Note: the PDK is modified. The flow below ran on IHP SG13G2 with a modified .lib file, in which the cells' delays, pin capacitances and power were randomly rescaled. The results are therefore not those of the original IHP SG13G2. The other PDK files (.lef, .gds, wire RC) are unchanged.

[config.mk]
export PLATFORM = ihp-sg13g2
export DESIGN_NAME = ofs_plat_prim_arb_pkt_mux
export DESIGN_NICKNAME = d
export VERILOG_FILES = /design/src/rtl/ofs_plat_prim_arb_pkt_mux_pkg.sv /design/src/rtl/ofs_plat_prim_arb_pkt_mux_rr_pick.sv /design/src/rtl/ofs_plat_prim_arb_pkt_mux.sv
export SDC_FILE = /design/constraint.sdc
export NUM_CORES = 1
export LEC_CHECK = 0
export CAP_MARGIN = 10
export CELL_PAD_IN_SITES_DETAIL_PLACEMENT = 0
export CELL_PAD_IN_SITES_GLOBAL_PLACEMENT = 1
export CORE_ASPECT_RATIO = 1.25
export CORE_UTILIZATION = 30
export DETAILED_ROUTE_END_ITERATION = 10
export DONT_BUFFER_PORTS = 1
export HOLD_SLACK_MARGIN = 0.1
export LIB_FILES = /design/modified/sg13g2_stdcell_typ_1p20V_25C.lib
export PLACE_DENSITY = 0.53
export REMOVE_ABC_BUFFERS = 1
export SYNTH_ARGS = -nofsm -noshare
export SYNTH_HDL_FRONTEND = slang
export SYNTH_HIERARCHICAL = 1
export SYNTH_SLANG_ARGS = --single-unit
[constraint.sdc]
create_clock -name clk -period 1.9 [get_ports clk]
set_clock_uncertainty 0.15 [all_clocks]
set_input_delay 0.38 -clock clk [delete_from_list [all_inputs] [get_ports clk]]
set_output_delay 0.38 -clock clk [all_outputs]
set_load 0.1 [all_outputs]
[src/rtl/ofs_plat_prim_arb_pkt_mux_pkg.sv]
// Shared types and constants for the packet-granular round-robin mux.
// Also holds the modular-wrap helper used by the round-robin picker.
package ofs_plat_prim_arb_pkg;

   typedef enum logic {
      ARB    = 1'b0,
      LOCKED = 1'b1
   } t_arb_pkt_state;

   localparam int ARB_STAT_CNT_WIDTH = 16;

   // (a + b) mod n for 0 <= a,b < n, without a divider.
   function automatic int rr_wrap(input int a, input int b, input int n);
      int s;
      s = a + b;
      if (s >= n) s = s - n;
      return s;
   endfunction

endpackage

[src/rtl/ofs_plat_prim_arb_pkt_mux_rr_pick.sv]
// Combinational round-robin search: first requester at or above i_base,
// wrapping past the top index.
module ofs_plat_prim_rr_pick
   import ofs_plat_prim_arb_pkg::*;
#(
   parameter int N     = 4,
   parameter int IDX_W = (N > 1) ? $clog2(N) : 1
) (
   input  logic [N-1:0]     i_req,
   input  logic [IDX_W-1:0] i_base,
   output logic [N-1:0]     o_grant,
   output logic [IDX_W-1:0] o_idx,
   output logic             o_any
);

   // Walk offsets from far to near so the nearest requester is assigned last.
   always_comb begin
      o_grant = '0;
      o_idx   = '0;
      o_any   = 1'b0;
      for (int k = N - 1; k >= 0; k--) begin
         if (i_req[rr_wrap(int'(i_base), k, N)]) begin
            o_grant = '0;
            o_grant[rr_wrap(int'(i_base), k, N)] = 1'b1;
            o_idx   = IDX_W'(rr_wrap(int'(i_base), k, N));
            o_any   = 1'b1;
         end
      end
   end

endmodule

[src/rtl/ofs_plat_prim_arb_pkt_mux.sv]
// Packet-granular round-robin mux of NUM_CLIENTS streams into one registered slot.
// Define OFS_PLAT_PRIM_ARB_PKT_MUX_STATS_EN to add per-client packet counters.
module ofs_plat_prim_arb_pkt_mux
   import ofs_plat_prim_arb_pkg::*;
#(
   parameter  int NUM_CLIENTS = 4,
   parameter  int DATA_WIDTH  = 64,
   localparam int IDX_W       = (NUM_CLIENTS > 1) ? $clog2(NUM_CLIENTS) : 1
) (
   input  logic                                  clk,
   input  logic                                  reset,
   input  logic [NUM_CLIENTS-1:0]                in_valid,
   input  logic [NUM_CLIENTS-1:0]                in_eop,
   input  logic [NUM_CLIENTS-1:0][DATA_WIDTH-1:0] in_data,
   output logic [NUM_CLIENTS-1:0]                in_ready,
   output logic                                  out_valid,
   output logic                                  out_eop,
   output logic [DATA_WIDTH-1:0]                 out_data,
   output logic [IDX_W-1:0]                      out_src_idx,
   input  logic                                  out_ready,
   output logic                                  busy
`ifdef OFS_PLAT_PRIM_ARB_PKT_MUX_STATS_EN
   ,
   output logic [NUM_CLIENTS-1:0][ARB_STAT_CNT_WIDTH-1:0] stat_pkt_cnt
`endif
);

   t_arb_pkt_state          r_state;
   logic [IDX_W-1:0]        r_base;
   logic [IDX_W-1:0]        r_lock_idx;
   logic                    r_out_valid;
   logic                    r_out_eop;
   logic [DATA_WIDTH-1:0]   r_out_data;
   logic [IDX_W-1:0]        r_out_src;

   logic                    w_can_accept;
   logic [NUM_CLIENTS-1:0]  w_pick_grant;
   logic [IDX_W-1:0]        w_pick_idx;
   logic                    w_pick_any;
   logic [NUM_CLIENTS-1:0]  w_lock_oh;
   logic [NUM_CLIENTS-1:0]  w_ready;
   logic [IDX_W-1:0]        w_src;
   logic [IDX_W-1:0]        w_next_base;
   logic                    w_acc;
   logic                    w_eop;

   ofs_plat_prim_rr_pick #(
      .N     (NUM_CLIENTS),
      .IDX_W (IDX_W)
   ) u_pick (
      .i_req   (in_valid),
      .i_base  (r_base),
      .o_grant (w_pick_grant),
      .o_idx   (w_pick_idx),
      .o_any   (w_pick_any)
   );

   assign w_can_accept = !r_out_valid || out_ready;
   assign w_lock_oh    = NUM_CLIENTS'(1) << r_lock_idx;

   // A single client is always offered the slot, valid or not.
   always_comb begin
      w_ready = '0;
      if (!reset && w_can_accept) begin
         if (NUM_CLIENTS == 1)          w_ready = '1;
         else if (r_state == LOCKED)    w_ready = w_lock_oh;
         else                           w_ready = w_pick_grant;
      end
   end

   assign in_ready    = w_ready;
   assign w_src       = (r_state == LOCKED) ? r_lock_idx : w_pick_idx;
   assign w_acc       = |(in_valid & w_ready);
   assign w_eop       = in_eop[w_src];
   assign w_next_base = (w_src == IDX_W'(NUM_CLIENTS - 1)) ? '0 : w_src + 1'b1;

   always_ff @(posedge clk or posedge reset) begin
      if (reset) begin
         r_state     <= ARB;
         r_base      <= '0;
         r_lock_idx  <= '0;
         r_out_valid <= 1'b0;
         r_out_eop   <= 1'b0;
         r_out_data  <= '0;
         r_out_src   <= '0;
      end else if (w_can_accept) begin
         r_out_valid <= w_acc;
         if (w_acc) begin
            r_out_data <= in_data[w_src];
            r_out_eop  <= w_eop;
            r_out_src  <= w_src;
            if (w_eop) begin
               r_state <= ARB;
               r_base  <= w_next_base;
            end else if (r_state == ARB) begin
               r_state    <= LOCKED;
               r_lock_idx <= w_src;
            end
         end
      end
   end

   assign out_valid   = r_out_valid;
   assign out_eop     = r_out_eop;
   assign out_data    = r_out_data;
   assign out_src_idx = r_out_src;
   assign busy        = (r_state == LOCKED);

`ifdef OFS_PLAT_PRIM_ARB_PKT_MUX_STATS_EN
   for (genvar g = 0; g < NUM_CLIENTS; g++) begin : g_stat
      logic [ARB_STAT_CNT_WIDTH-1:0] r_cnt;

      always_ff @(posedge clk or posedge reset) begin
         if (reset)
            r_cnt <= '0;
         else if (w_acc && w_eop && (w_src == IDX_W'(g)) && (r_cnt != '1))
            r_cnt <= r_cnt + 1'b1;
      end

      assign stat_pkt_cnt[g] = r_cnt;
   end
`endif

endmodule

[ihp-sg13g2_excerpts/config.mk]
# Excerpt of ihp-sg13g2/config.mk
# A value set with ?= is a default, which the design's own settings replace.
export DONT_USE_CELLS += \
sg13g2_lgcp_1 \
sg13g2_sighold \
sg13g2_slgcp_1 \
sg13g2_dfrbp_2
export MIN_ROUTING_LAYER    ?= Metal2
export MAX_ROUTING_LAYER    ?= Metal5
[ihp-sg13g2_excerpts/tech.lef]
# Excerpt of ihp-sg13g2/lef/sg13g2_tech.lef
LAYER Metal2
  TYPE ROUTING ;
  DIRECTION VERTICAL ;
  PITCH 0.48 ;
  WIDTH 0.20 ;
END Metal2
LAYER Metal3
  TYPE ROUTING ;
  DIRECTION HORIZONTAL ;
  PITCH 0.42 ;
  WIDTH 0.20 ;
END Metal3
LAYER Metal4
  TYPE ROUTING ;
  DIRECTION VERTICAL ;
  PITCH 0.48 ;
  WIDTH 0.20 ;
END Metal4
LAYER Metal5
  TYPE ROUTING ;
  DIRECTION HORIZONTAL ;
  PITCH 0.42 ;
  WIDTH 0.20 ;
END Metal5
# Excerpt of ihp-sg13g2/lef/sg13g2_stdcell.lef
SITE CoreSite
  CLASS CORE ;
  SIZE 0.48 BY 3.78 ;
END CoreSite
[ihp-sg13g2_excerpts/setRC.tcl]
# Excerpt of ihp-sg13g2/setRC.tcl
# Resistance in kohm and capacitance in pF, per um of wire. Final timing uses extracted values instead.
set_layer_rc -layer Metal2 -resistance 2.53519E-03 -capacitance 1.69121E-04
set_layer_rc -layer Metal3 -resistance 1.54329E-03 -capacitance 1.82832E-04
set_layer_rc -layer Metal4 -resistance 6.31424E-04 -capacitance 1.66454E-04
set_layer_rc -layer Metal5 -resistance 6.84051E-04 -capacitance 8.57431E-05
set_wire_rc -signal -resistance 2.07259E-03 -capacitance 1.73072E-04
set_wire_rc -clock -resistance 2.48603E-03 -capacitance 1.44812E-04
[ihp-sg13g2_excerpts/modified/cells.lib]
/* modified .lib (not the original values) */
/* An excerpt, not the whole library; the values are the modified ones that the flow read. It holds,
   for a selection of cell families, the type with the most total area after synthesis of the first
   run. It also covers part of the worst setup path after synthesis of the first run. Delay tables
   are given for some arcs of that path, cut to the rows and columns near its slews and loads. Of an
   arc's conditions, only those that set its delay on the path are kept. Further tables are
   examples, with their first few index points only. Other cells, attributes and tables are omitted.
   */
/* /design/modified/sg13g2_stdcell_typ_1p20V_25C.lib (modified) */
library (sg13g2_stdcell_typ_1p20V_25C) {
  delay_model : table_lookup;
  capacitive_load_unit (1,pf);
  leakage_power_unit : "1pW";
  time_unit : "1ns";
  voltage_unit : "1V";
  nom_voltage : 1.2;
  power_lut_template (POWER_7x7ds1) {
    variable_1 : input_transition_time;
    variable_2 : total_output_net_capacitance;
  }
  lu_table_template (TIMING_DELAY_7x7ds1) {
    variable_1 : input_net_transition;
    variable_2 : total_output_net_capacitance;
  }
  power_lut_template (passive_POWER_7x1ds1) {
    variable_1 : input_transition_time;
  }
  cell (sg13g2_a21oi_1) {
    area : 9.072;
    cell_leakage_power : 87.0025;
    pin (Y) {
      direction : "output";
      function : "!((A1*A2)+B1)";
      max_capacitance : 0.3;
    }
    pin (A1) {
      direction : "input";
      capacitance : 0.00229058;
    }
    pin (A2) {
      direction : "input";
      capacitance : 0.00231761;
    }
    pin (B1) {
      direction : "input";
      capacitance : 0.0021875;
    }
  }
  cell (sg13g2_a22oi_1) {
    area : 10.8486;
    pin (Y) {
      direction : "output";
      function : "!((A1*A2)+(B1*B2))";
      max_capacitance : 0.3;
      timing () {
        related_pin : "B1";
        timing_sense : negative_unate;
        timing_type : combinational;
        when : "(A1 * !A2)";
        cell_fall (TIMING_DELAY_7x7ds1) {
          index_1 ("0.0966, 0.174");
          index_2 ("0.001, 0.0234");
          values ( \
            "0.0559636, 0.146007", \
            "0.0694447, 0.173166" \
          );
        }
      }
    }
    pin (A1) {
      direction : "input";
      capacitance : 0.00235874;
    }
    pin (A2) {
      direction : "input";
      capacitance : 0.00235272;
    }
    pin (B1) {
      direction : "input";
      capacitance : 0.00230878;
    }
    pin (B2) {
      direction : "input";
      capacitance : 0.0022917;
    }
  }
  cell (sg13g2_and2_1) {
    area : 9.072;
    cell_leakage_power : 67.4289;
    pin (X) {
      direction : "output";
      function : "(A*B)";
      max_capacitance : 0.3;
      timing () {
        related_pin : "A";
        timing_sense : positive_unate;
        timing_type : combinational;
        cell_rise (TIMING_DELAY_7x7ds1) {
          index_1 ("0.0186, 0.0966");
          index_2 ("0.001, 0.0234, 0.039");
          values ( \
            "0.0835348, 0.170203, 0.225269", \
            "0.124094, 0.211989, 0.266959" \
          );
        }
      }
    }
    pin (A) {
      direction : "input";
      capacitance : 0.00211032;
    }
    pin (B) {
      direction : "input";
      capacitance : 0.00210498;
    }
  }
  cell (sg13g2_buf_8) {
    area : 23.5872;
    cell_leakage_power : 311.711;
    pin (X) {
      direction : "output";
      function : "A";
      max_capacitance : 2.4;
      timing () {
        related_pin : "A";
        timing_sense : positive_unate;
        timing_type : combinational;
        cell_rise (TIMING_DELAY_7x7ds1) {
          index_1 ("0.3294, 0.6408");
          index_2 ("0.001, 0.1872, 0.312");
          values ( \
            "0.212305, 0.323316, 0.38303", \
            "0.27998, 0.404179, 0.462922" \
          );
        }
      }
      internal_power () {
        related_pin : "A";
        rise_power (POWER_7x7ds1) {
          index_1 ("0.0186, 0.0966");
          index_2 ("0.001, 0.1872, 0.312");
          values ( \
            "0.0298939, 0.0333128, 0.0334857", \
            "0.029305, 0.0316708, 0.0324888" \
          );
        }
      }
    }
    pin (A) {
      direction : "input";
      capacitance : 0.00625302;
    }
  }
  cell (sg13g2_dfrbpq_1) {
    area : 48.9888;
    cell_leakage_power : 433.939;
    pin (Q) {
      direction : "output";
      function : "IQ";
      max_capacitance : 0.3;
      timing () {
        related_pin : "CLK";
        timing_sense : non_unate;
        timing_type : rising_edge;
        cell_rise (TIMING_DELAY_7x7ds1) {
          index_1 ("0.0186, 0.0966");
          index_2 ("0.0648, 0.108");
          values ( \
            "0.276128, 0.374153", \
            "0.30721, 0.405299" \
          );
        }
      }
    }
    pin (CLK) {
      direction : "input";
      capacitance : 0.00268659;
      internal_power () {
        rise_power (passive_POWER_7x1ds1) {
          index_1 ("0.0186, 0.0966, 0.174");
          values ( \
            "0.0106049, 0.0102341, 0.0102594" \
          );
        }
      }
    }
    pin (D) {
      direction : "input";
      capacitance : 0.00137703;
    }
    pin (RESET_B) {
      direction : "input";
      capacitance : 0.00493406;
    }
    ff (IQ,IQN) {
      clear : "RESET_B'";
      clocked_on : "CLK";
      next_state : "D";
    }
  }
  cell (sg13g2_inv_1) {
    area : 5.4432;
    cell_leakage_power : 55.4428;
    pin (Y) {
      direction : "output";
      function : "!(A)";
      max_capacitance : 0.3;
      timing () {
        related_pin : "A";
        timing_sense : negative_unate;
        timing_type : combinational;
        cell_rise (TIMING_DELAY_7x7ds1) {
          index_1 ("0.0186, 0.0966, 0.174");
          index_2 ("0.001, 0.0234, 0.039");
          values ( \
            "0.0185082, 0.0764072, 0.115323", \
            "0.0358501, 0.114641, 0.155108", \
            "0.0445134, 0.144927, 0.190113" \
          );
        }
      }
    }
    pin (A) {
      direction : "input";
      capacitance : 0.00206456;
    }
  }
  cell (sg13g2_mux4_1) {
    area : 38.1024;
    cell_leakage_power : 339.432;
    pin (X) {
      direction : "output";
      function : "(A0*(!S0*!S1))+(A1*(S0*!S1))+(A2*(!S0*S1))+(A3*(S0*S1))";
      max_capacitance : 0.3;
      timing () {
        related_pin : "A0";
        timing_sense : positive_unate;
        timing_type : combinational;
        cell_rise (TIMING_DELAY_7x7ds1) {
          index_1 ("0.0186, 0.0966");
          index_2 ("0.001, 0.0234, 0.039");
          values ( \
            "0.155367, 0.245408, 0.29622", \
            "0.192604, 0.282797, 0.333629" \
          );
        }
      }
      internal_power () {
        related_pin : "S1";
        rise_power (POWER_7x7ds1) {
          index_1 ("0.0186, 0.0966, 0.174");
          index_2 ("0.001, 0.0234");
          values ( \
            "0.00468498, 0.00487347", \
            "0.00486982, 0.00509813", \
            "0.00504115, 0.00521383" \
          );
        }
      }
    }
    pin (A0) {
      direction : "input";
      capacitance : 0.00222592;
    }
    pin (A1) {
      direction : "input";
      capacitance : 0.00220779;
    }
    pin (A2) {
      direction : "input";
      capacitance : 0.00222484;
    }
    pin (A3) {
      direction : "input";
      capacitance : 0.00227425;
    }
    pin (S0) {
      direction : "input";
      capacitance : 0.00659902;
    }
    pin (S1) {
      direction : "input";
      capacitance : 0.00401444;
    }
  }
  cell (sg13g2_nand2b_1) {
    area : 9.072;
    cell_leakage_power : 104.181;
    pin (Y) {
      direction : "output";
      function : "!(!A_N*B)";
      max_capacitance : 0.3;
      timing () {
        related_pin : "A_N";
        timing_sense : positive_unate;
        timing_type : combinational;
        cell_rise (TIMING_DELAY_7x7ds1) {
          index_1 ("0.0186, 0.0966");
          index_2 ("0.001, 0.0234, 0.039");
          values ( \
            "0.0557362, 0.125792, 0.17236", \
            "0.091422, 0.162089, 0.208857" \
          );
        }
      }
    }
    pin (A_N) {
      direction : "input";
      capacitance : 0.00177132;
    }
    pin (B) {
      direction : "input";
      capacitance : 0.00239004;
    }
  }
  cell (sg13g2_nor2_1) {
    area : 7.2576;
    cell_leakage_power : 50.5833;
    pin (Y) {
      direction : "output";
      function : "!(A+B)";
      max_capacitance : 0.3;
      timing () {
        related_pin : "B";
        timing_sense : negative_unate;
        timing_type : combinational;
        cell_rise (TIMING_DELAY_7x7ds1) {
          index_1 ("0.0186, 0.0966");
          index_2 ("0.039, 0.0648, 0.108, 0.18");
          values ( \
            "0.379226, 0.597089, 0.962024, 1.56958", \
            "0.43127, 0.649972, 1.01552, 1.62378" \
          );
        }
      }
    }
    pin (A) {
      direction : "input";
      capacitance : 0.00231092;
    }
    pin (B) {
      direction : "input";
      capacitance : 0.00221849;
    }
  }
  cell (sg13g2_nor2b_1) {
    area : 9.072;
    pin (Y) {
      direction : "output";
      function : "!(A+!B_N)";
      max_capacitance : 0.3;
      timing () {
        related_pin : "B_N";
        timing_sense : positive_unate;
        timing_type : combinational;
        cell_rise (TIMING_DELAY_7x7ds1) {
          index_1 ("0.0186, 0.0966");
          index_2 ("0.001, 0.0234");
          values ( \
            "0.105679, 0.298703", \
            "0.154981, 0.348368" \
          );
        }
      }
    }
    pin (A) {
      direction : "input";
      capacitance : 0.00222184;
    }
    pin (B_N) {
      direction : "input";
      capacitance : 0.00172211;
    }
  }
  cell (sg13g2_o21ai_1) {
    area : 9.072;
    cell_leakage_power : 112.71;
    pin (Y) {
      direction : "output";
      function : "!((A1+A2)*B1)";
      max_capacitance : 0.3;
      timing () {
        related_pin : "A1";
        timing_sense : negative_unate;
        timing_type : combinational;
        cell_rise (TIMING_DELAY_7x7ds1) {
          index_1 ("0.0186, 0.0966");
          index_2 ("0.001, 0.0234");
          values ( \
            "0.0581521, 0.194555", \
            "0.082953, 0.222748" \
          );
        }
      }
    }
    pin (A1) {
      direction : "input";
      capacitance : 0.00293325;
    }
    pin (A2) {
      direction : "input";
      capacitance : 0.00290632;
    }
    pin (B1) {
      direction : "input";
      capacitance : 0.00279238;
    }
  }
  cell (sg13g2_or2_1) {
    area : 9.072;
    cell_leakage_power : 55.1496;
    pin (X) {
      direction : "output";
      function : "(A+B)";
      max_capacitance : 0.3;
      timing () {
        related_pin : "A";
        timing_sense : positive_unate;
        timing_type : combinational;
        cell_rise (TIMING_DELAY_7x7ds1) {
          index_1 ("0.0186, 0.0966, 0.174");
          index_2 ("0.001, 0.0234, 0.039");
          values ( \
            "0.06764, 0.146809, 0.198929", \
            "0.112236, 0.192034, 0.244217", \
            "0.140996, 0.221837, 0.273971" \
          );
        }
      }
    }
    pin (A) {
      direction : "input";
      capacitance : 0.0021725;
    }
    pin (B) {
      direction : "input";
      capacitance : 0.00202147;
    }
  }
  cell (sg13g2_xnor2_1) {
    area : 14.5152;
    cell_leakage_power : 87.6452;
    pin (Y) {
      direction : "output";
      function : "!(A^B)";
      max_capacitance : 0.3;
      timing () {
        related_pin : "A";
        timing_sense : non_unate;
        timing_type : combinational;
        cell_rise (TIMING_DELAY_7x7ds1) {
          index_1 ("0.0186, 0.0966");
          index_2 ("0.001, 0.0234, 0.039");
          values ( \
            "0.0446048, 0.15286, 0.226605", \
            "0.067189, 0.179238, 0.253281" \
          );
        }
      }
    }
    pin (A) {
      direction : "input";
      capacitance : 0.00556557;
    }
    pin (B) {
      direction : "input";
      capacitance : 0.00503743;
    }
  }
}
(results with the modified .lib)
# [Use of the excerpt's cells after synthesis of the first run]
[synth_cell_usage] cell="dfrbpq_1" count=73 area_um2=3576.2
[synth_cell_usage] cell="mux4_1" count=64 area_um2=2438.6
[synth_cell_usage] cell="buf_8" count=12 area_um2=283.0
[synth_cell_usage] cell="a21oi_1" count=11 area_um2=99.8
[synth_cell_usage] cell="a22oi_1" count=7 area_um2=75.9
[synth_cell_usage] cell="o21ai_1" count=7 area_um2=63.5
[synth_cell_usage] cell="nor2_1" count=8 area_um2=58.1
[synth_cell_usage] cell="inv_1" count=9 area_um2=49.0
[synth_cell_usage] cell="and2_1" count=4 area_um2=36.3
[synth_cell_usage] cell="nand2b_1" count=4 area_um2=36.3
[synth_cell_usage] cell="or2_1" count=3 area_um2=27.2
[synth_cell_usage] cell="nor2b_1" count=2 area_um2=18.1
[synth_cell_usage] cell="xnor2_1" count=1 area_um2=14.5
[synth_cell_usage] cell="types not in the excerpt (11)" count=103 area_um2=1729.1
[synth_cell_usage] cell="total" count=308 area_um2=8505.6

# [Slew, load and delay along the worst setup path after synthesis of the first run]
# Ideal clock, no wire load.
[synth_launch] path_type="register to output" launch_clk_at_ns=0.0000
[synth_arcs] cell="dfrbpq_1" arc="CLK to Q" edges="rise to rise" in_slew_ns=0.0000 fanout=2 output_load_pF=0.1064 cell_delay_ns=0.3630 t_out_ns=0.3630
[synth_arcs] cell="buf_8" arc="A to X" edges="rise to rise" in_slew_ns=0.3572 fanout=7 output_load_pF=0.0165 cell_delay_ns=0.2277 t_out_ns=0.5907
[synth_arcs] cell="nor2b_1" arc="B_N to Y" edges="rise to rise" in_slew_ns=0.0520 fanout=3 output_load_pF=0.0072 cell_delay_ns=0.1800 t_out_ns=0.7707
[synth_arcs] cell="a22oi_1" arc="B1 to Y" edges="rise to fall" in_slew_ns=0.1162 fanout=1 output_load_pF=0.0022 cell_delay_ns=0.0642 t_out_ns=0.8349
[synth_arcs] cell="nor2_1" arc="B to Y" edges="fall to rise" in_slew_ns=0.0437 fanout=1 output_load_pF=0.1000 cell_delay_ns=0.9116 t_out_ns=1.7466
[synth_capture] arrival_ns=1.7466 required_time_ns=1.3700 setup_slack_ns=-0.3766

(results with the modified .lib)
==> metrics.cfg, run 1 <==
[critical_path]
crit_path_frequent_cell=nand2_2
worstReg2RegStart=r_base[1]
r2r-end=out_data[33]
worstSetupPathType=reg -> out
required_ns=1.37
crit_family=buffers and inverters
worstRegToRegCells=12
path_max_fanout=6
cp-end-kind=output pin
critPathBufInv=3
r2r_setup_slack_ns=0.01
cp.arrival_ns=1.45
crit_path_start_kind=flop
critPathMaxStageDelay_ns=0.21
crit_chain=nand2_2 -> buf_2 -> nand2_2 -> a221oi_1 -> buf_1 -> a22oi_1 -> nor2_2 -> buf_8
crit_slowest_cell=a221oi_1

[clock_network]
clk_pin_slew_ns=0.04
clock-sinks=73
clock_latency_ns=0.37
htree_levels=4
cts_made_buffers=17
cts-root-buf=buf_8
cts_tree=done
clockBufferDepth=2

[timing]
worstMarginPinSlew_ns=0.5777
timing.final.crit_share_pct=104.4
drv_fanout=1
setup_viol=3
slew_violations=0
max_freq_mhz=504.2
period_needed_ns=1.983
hold_violations=0
max_slew_margin_pct=76.96
grt_setup_unrepaired=yes
fin_ws_ns=-0.08336

[placement]
place_hpwl_mm=19.10
io_buffers=0
dpl_cell_area_sq_mm=0.008689
pre_cts_ws_ns=-0.8955
globalplace.congestion=0.6956

[global_route]
grt_overflow=0
grt_max_degree=17
grt_first_pass_wirelength_mm=30.64
grt_pass1_vias=3436
antenna_found_initial=0
track_usage_pct=6.993

[synthesis]
synth_warnings=4
syn-cell-area_sq_mm=0.008497
synth_cells=307
avgSynthCellArea_sq_um=27.68

[route]
firstDrtPassIters=4
wirelength_mm=22.26
vias_per_cell=7.437
wl_metal3_mm=10.00
routedWlPerCell_um=55.25
drt_iter0_drc=163
wl_metal2_mm=12.04
detail-route-antenna-nets=0
drc_errors=0
dr_wl_metal4_um=219
vias=2997
routed.top_layer=Metal4

[floorplanning]
dieHeight_um=223.2
die_x_um=185.5
io_pins=340
die_area_sq_mm=0.04140
tap_cells=0
std_cell_rows=49
start_util_pct=30.53
core_sq_mm=0.02783

[final_layout]
fin_area_sq_mm=0.01027
layout-drive-gt1-share_pct=23.08
multiInputGateArea_sq_mm=0.004443
syn_to_final_growth_pct=20.88
regArea_sq_mm=0.003580
n_fill_cell=1689
utilization_pct=36.91
nets=665
num_antenna_cells=0

[hold_path]
hp-class=in -> reg
holdCritStartpoint=in_data[105]
holdPathEnd=out_data[41]
hold_depth=2

[run_status]
status=finished with violations
violations=max-fanout violations, negative setup slack

[pwr]
vdd_ir_drop_max_v=0.008090
p_leak_nw=697.8
p_per_area_mw_per_mm2=1075

[run]
max_cap_viol_count=0

[what timing repair did]
item | CTS | global route
pin swaps | 2 | 9
resized for setup | 64 | 27
setup buffers | 10 | 5
endpoints found under the setup margin | 64 | 70
hold buffers | 1 | 0
hold endpoints to repair | 1 | 0
[flip-flops by register name (all words and copies together) (netlist names)]
signal	cells
out_data	64
out_src_idx	2
r_base	2
r_lock_idx	2
busy	1
out_eop	1
out_valid	1
[area by class of cell]
cell class | count | share of cell area [%]
clock buffers | 24 | 8.285
inverters | 9 | 0.5299
multi-input cells | 198 | 43.26
flip-flops and latches | 73 | 34.85
repair buffers | 99 | 13.07
[layout by cell type (no fill, tap or decap), drive strengths merged, types with 3 or more instances in the layout]
cell,n
dfrbpq,73
a21oi,11
mux2,77
buf,122
nand2,4
a22oi,7
nand2b,3
or2,3
inv,9
o21ai,7
a21o,3
and2,4
nor2,9
mux4,64
[layer usage]
metal,GRT usage [%],up-vias
Metal5,0,-
Metal2,16.90,1426
Metal4,0,0
Metal3,11.57,37
Metal1,-,1534
[stage by stage]
| step | cells | power [mW] | hold WS [ns] | setup TNS, ns |
|---|---|---|---|---|
| 6_report | 403 | 11.04 | 0.1578 | -0.1032 |
| 4_1_cts | 398 | 10.95 | 0.1269 | -0.06056 |
| 5_1_grt | 403 | 11.53 | 0.1177 | -3.337 |
| 3_5_place_dp | 365 | 8.939 | 0.1582 | -30.60 |
| 2_1_floorplan | 280 | 8.440 | 0.1350 | -74.89 |
| 3_3_place_gp | 365 | 8.911 | 0.1521 | -29.29 |
[worst max-delay path by stage]
| stage | from | to | cells after the start |
|---|---|---|---|
| after detailed placement | in_valid[0] | out_data[30] | 9 |
| after CTS | r_base[0] | in_ready[1] | 8 |
| after global placement | in_valid[0] | out_data[47] | 9 |
| final | r_base[1] | in_ready[1] | 8 |
| after global routing | r_base[1] | in_ready[1] | 8 |
| after floorplan | in_valid[0] | r_base[1] | 8 |
[report_power, final]
part | switching, mW | internal, mW
combinational | 1.39 | 2.18
sequential | 2.83 | 3.05
clock | 0.470 | 1.13
total | 4.69 | 6.36
(Power assumes the default switching activity.)
==> run 2, diff against run 1 <==
--- a/config.mk
+++ b/config.mk
@@ -12,10 +12,12 @@
 export CORE_UTILIZATION = 30
 export DETAILED_ROUTE_END_ITERATION = 10
 export DONT_BUFFER_PORTS = 1
+export GPL_ROUTABILITY_DRIVEN = 0
 export HOLD_SLACK_MARGIN = 0.1
 export LIB_FILES = /design/modified/sg13g2_stdcell_typ_1p20V_25C.lib
 export PLACE_DENSITY = 0.53
 export REMOVE_ABC_BUFFERS = 1
+export SKIP_LAST_GASP = 1
 export SYNTH_ARGS = -nofsm -noshare
 export SYNTH_HDL_FRONTEND = slang
 export SYNTH_HIERARCHICAL = 1
(results with the modified .lib)
==> metrics.cfg, run 2 (synthesis results as in run 1) <==
[run_status]
status=finished with violations
violations=max-fanout violations, negative setup slack

[critical_path]
r2r_setup_slack_ns=0.01  ; about the same
worstRegToRegCells=10  ; -2
crit_path_start_kind=flop
r2r-end=out_data[8]
path_max_fanout=6  ; unchanged
cp-end-kind=output pin
cp.arrival_ns=1.42  ; -0.03 ns
required_ns=1.37  ; about the same
worstReg2RegStart=r_base[1]
worstSetupPathType=reg -> out

[floorplanning]
start_util_pct=30.53  ; unchanged
io_pins=340  ; unchanged
die_x_um=185.5  ; unchanged
die_area_sq_mm=0.04140  ; unchanged
tap_cells=0  ; unchanged
dieHeight_um=223.2  ; unchanged
std_cell_rows=49  ; unchanged
core_sq_mm=0.02783  ; unchanged

[placement]
place_hpwl_mm=19.10  ; unchanged
io_buffers=0  ; unchanged

[timing]
drv_fanout=1  ; unchanged
worstMarginPinSlew_ns=0.5776  ; -0.00002837 ns
grt_setup_unrepaired=yes
hold_ws_ns=0.1579  ; +0.0001850 ns
period_needed_ns=1.951  ; -0.03214 ns
max_freq_mhz=512.5  ; +1.6%
fin_ws_ns=-0.05122  ; +0.03214 ns
hold_violations=0  ; unchanged
max_slew_margin_pct=76.96  ; about the same
timing.final.crit_share_pct=102.7  ; -1.7 points
setup_viol=2  ; -1
slew_violations=0  ; unchanged
setup_tns_ns=-0.06221  ; +0.04098 ns

[pwr]
vdd_ir_drop_max_v=0.008047  ; -0.53%
p_leak_nw=700.1  ; +0.33%
p_per_area_mw_per_mm2=1076  ; about the same

[clock_network]
clock-sinks=73  ; unchanged
cts_made_buffers=17  ; unchanged
cts-root-buf=buf_8
clockBufferDepth=2  ; unchanged
clk_pin_slew_ns=0.04  ; about the same
htree_levels=4  ; unchanged
clock_latency_ns=0.37  ; about the same
cts_tree=done

[hold_path]
hold_depth=2  ; unchanged
hp-class=in -> reg
holdCritStartpoint=in_data[105]
holdPathEnd=out_data[41]

[global_route]
track_usage_pct=6.988  ; about the same
use_metal4_pct=0  ; unchanged
antenna_found_initial=0  ; unchanged
grt_first_pass_wirelength_mm=30.61  ; about the same
globalRoutemetal2Util_pct=16.90  ; unchanged
use_metal3_pct=11.55  ; -0.017 points
grt_max_degree=17  ; unchanged
grt_overflow=0  ; unchanged
busiest_layer=Metal2
grt_pass1_vias=3433  ; -0.087%

[final_layout]
multiInputGateArea_sq_mm=0.004443  ; unchanged
layout-drive-gt1-share_pct=23.08  ; unchanged
mostFrequentLayoutCells=mux2_1 (76), dfrbpq_1 (71), mux4_1 (64), buf_1 (50), buf_8 (24)
num_antenna_cells=0  ; unchanged
n_fill_cell=1694  ; +0.30%
nets=665  ; unchanged
syn_to_final_growth_pct=19.84
regArea_sq_mm=0.003580  ; unchanged
largest_register_ffs=64  ; unchanged
utilization_pct=36.59  ; -0.32 points
final_common_cell=mux2_1

[route]
routedWlPerCell_um=55.06  ; -0.34%
vias_per_cell=7.486  ; +0.67%
detail-route-antenna-nets=0  ; unchanged
drt_iter0_drc=158  ; -3.1%
vias=3017  ; +0.67%
firstDrtPassIters=4  ; unchanged
wirelength_mm=22.19  ; -0.34%
drc_errors=0  ; unchanged

[run]
max_cap_viol_count=0  ; unchanged

-- run 2: cell types whose count changed in the layout (fill, tap and decap cells not counted) --
cell | before | now
buf_2 | 16 | 17
buf_16 | 21 | 18
buf_4 | 12 | 13
buf_8 | 23 | 24
-- run 2: final cells by class --
cell class / instances / area share, %
clock buffer: 24 / 8.357
inverter: 9 / 0.5346
multi-input combinational: 198 / 43.64
sequential: 73 / 35.16
timing repair buffer: 99 / 12.31
-- run 2: power by group --
part           internal (mW)  switching [mW]
Sequential              3.05            2.83
Combinational           2.10            1.37
Clock                   1.13           0.470
Total                   6.28            4.67
-- run 2: per-layer routing --
layer | share of wire, % | vias to the layer above | wire [um]
Metal3 | 45 | 44 | 9978
Metal2 | 54 | 1439 | 11930
Metal4 | 1.2 | 0 | 277
Metal5 | 0 | - | 0
Metal1 | - | 1534 | -
-- run 2: worst max-delay path by stage --
stage,startpoint,end,depth (start not counted)
finish,r_base[1],in_ready[1],8
detailed placement,in_valid[0],out_data[30],9
floorplan,in_valid[0],r_base[1],8
global placement,in_valid[0],out_data[47],9
global route,r_base[1],in_ready[1],8
CTS,r_base[0],in_ready[1],8
-- run 2: per-stage QoR --
stage | std cells | setup WS, ns | power, mW | instance area [sq um]
5_1_grt | 403 | -0.1695 | 11.44 | 10180
3_5_place_dp | 365 | -0.8955 | 8.939 | 8689
3_3_place_gp | 365 | -0.8607 | 8.911 | 8689
4_1_cts | 398 | -0.06056 | 10.94 | 10000
6_report | 403 | -0.05122 | 10.96 | 10180
2_1_floorplan | 280 | -1.164 | 8.440 | 8012
-- run 2: critical path, stage by stage (launching register included) --
cell and delay [ns]:
dfrbpq_2 0.17, nand2_2 0.04, buf_2 0.10, nand2_2 0.05, a221oi_1 0.19, buf_1 0.15
a22oi_1 0.07, nor2_2 0.11, buf_8 0.18
-- run 2: timing repair --
action	in CTS	in global routing
pin swaps	2	8
hold buffers	1	0
endpoints found under the hold margin	1	0
setup endpoints to repair	64	70
gates cloned	0	0
resized for setup	63	23
setup buffers	10	5
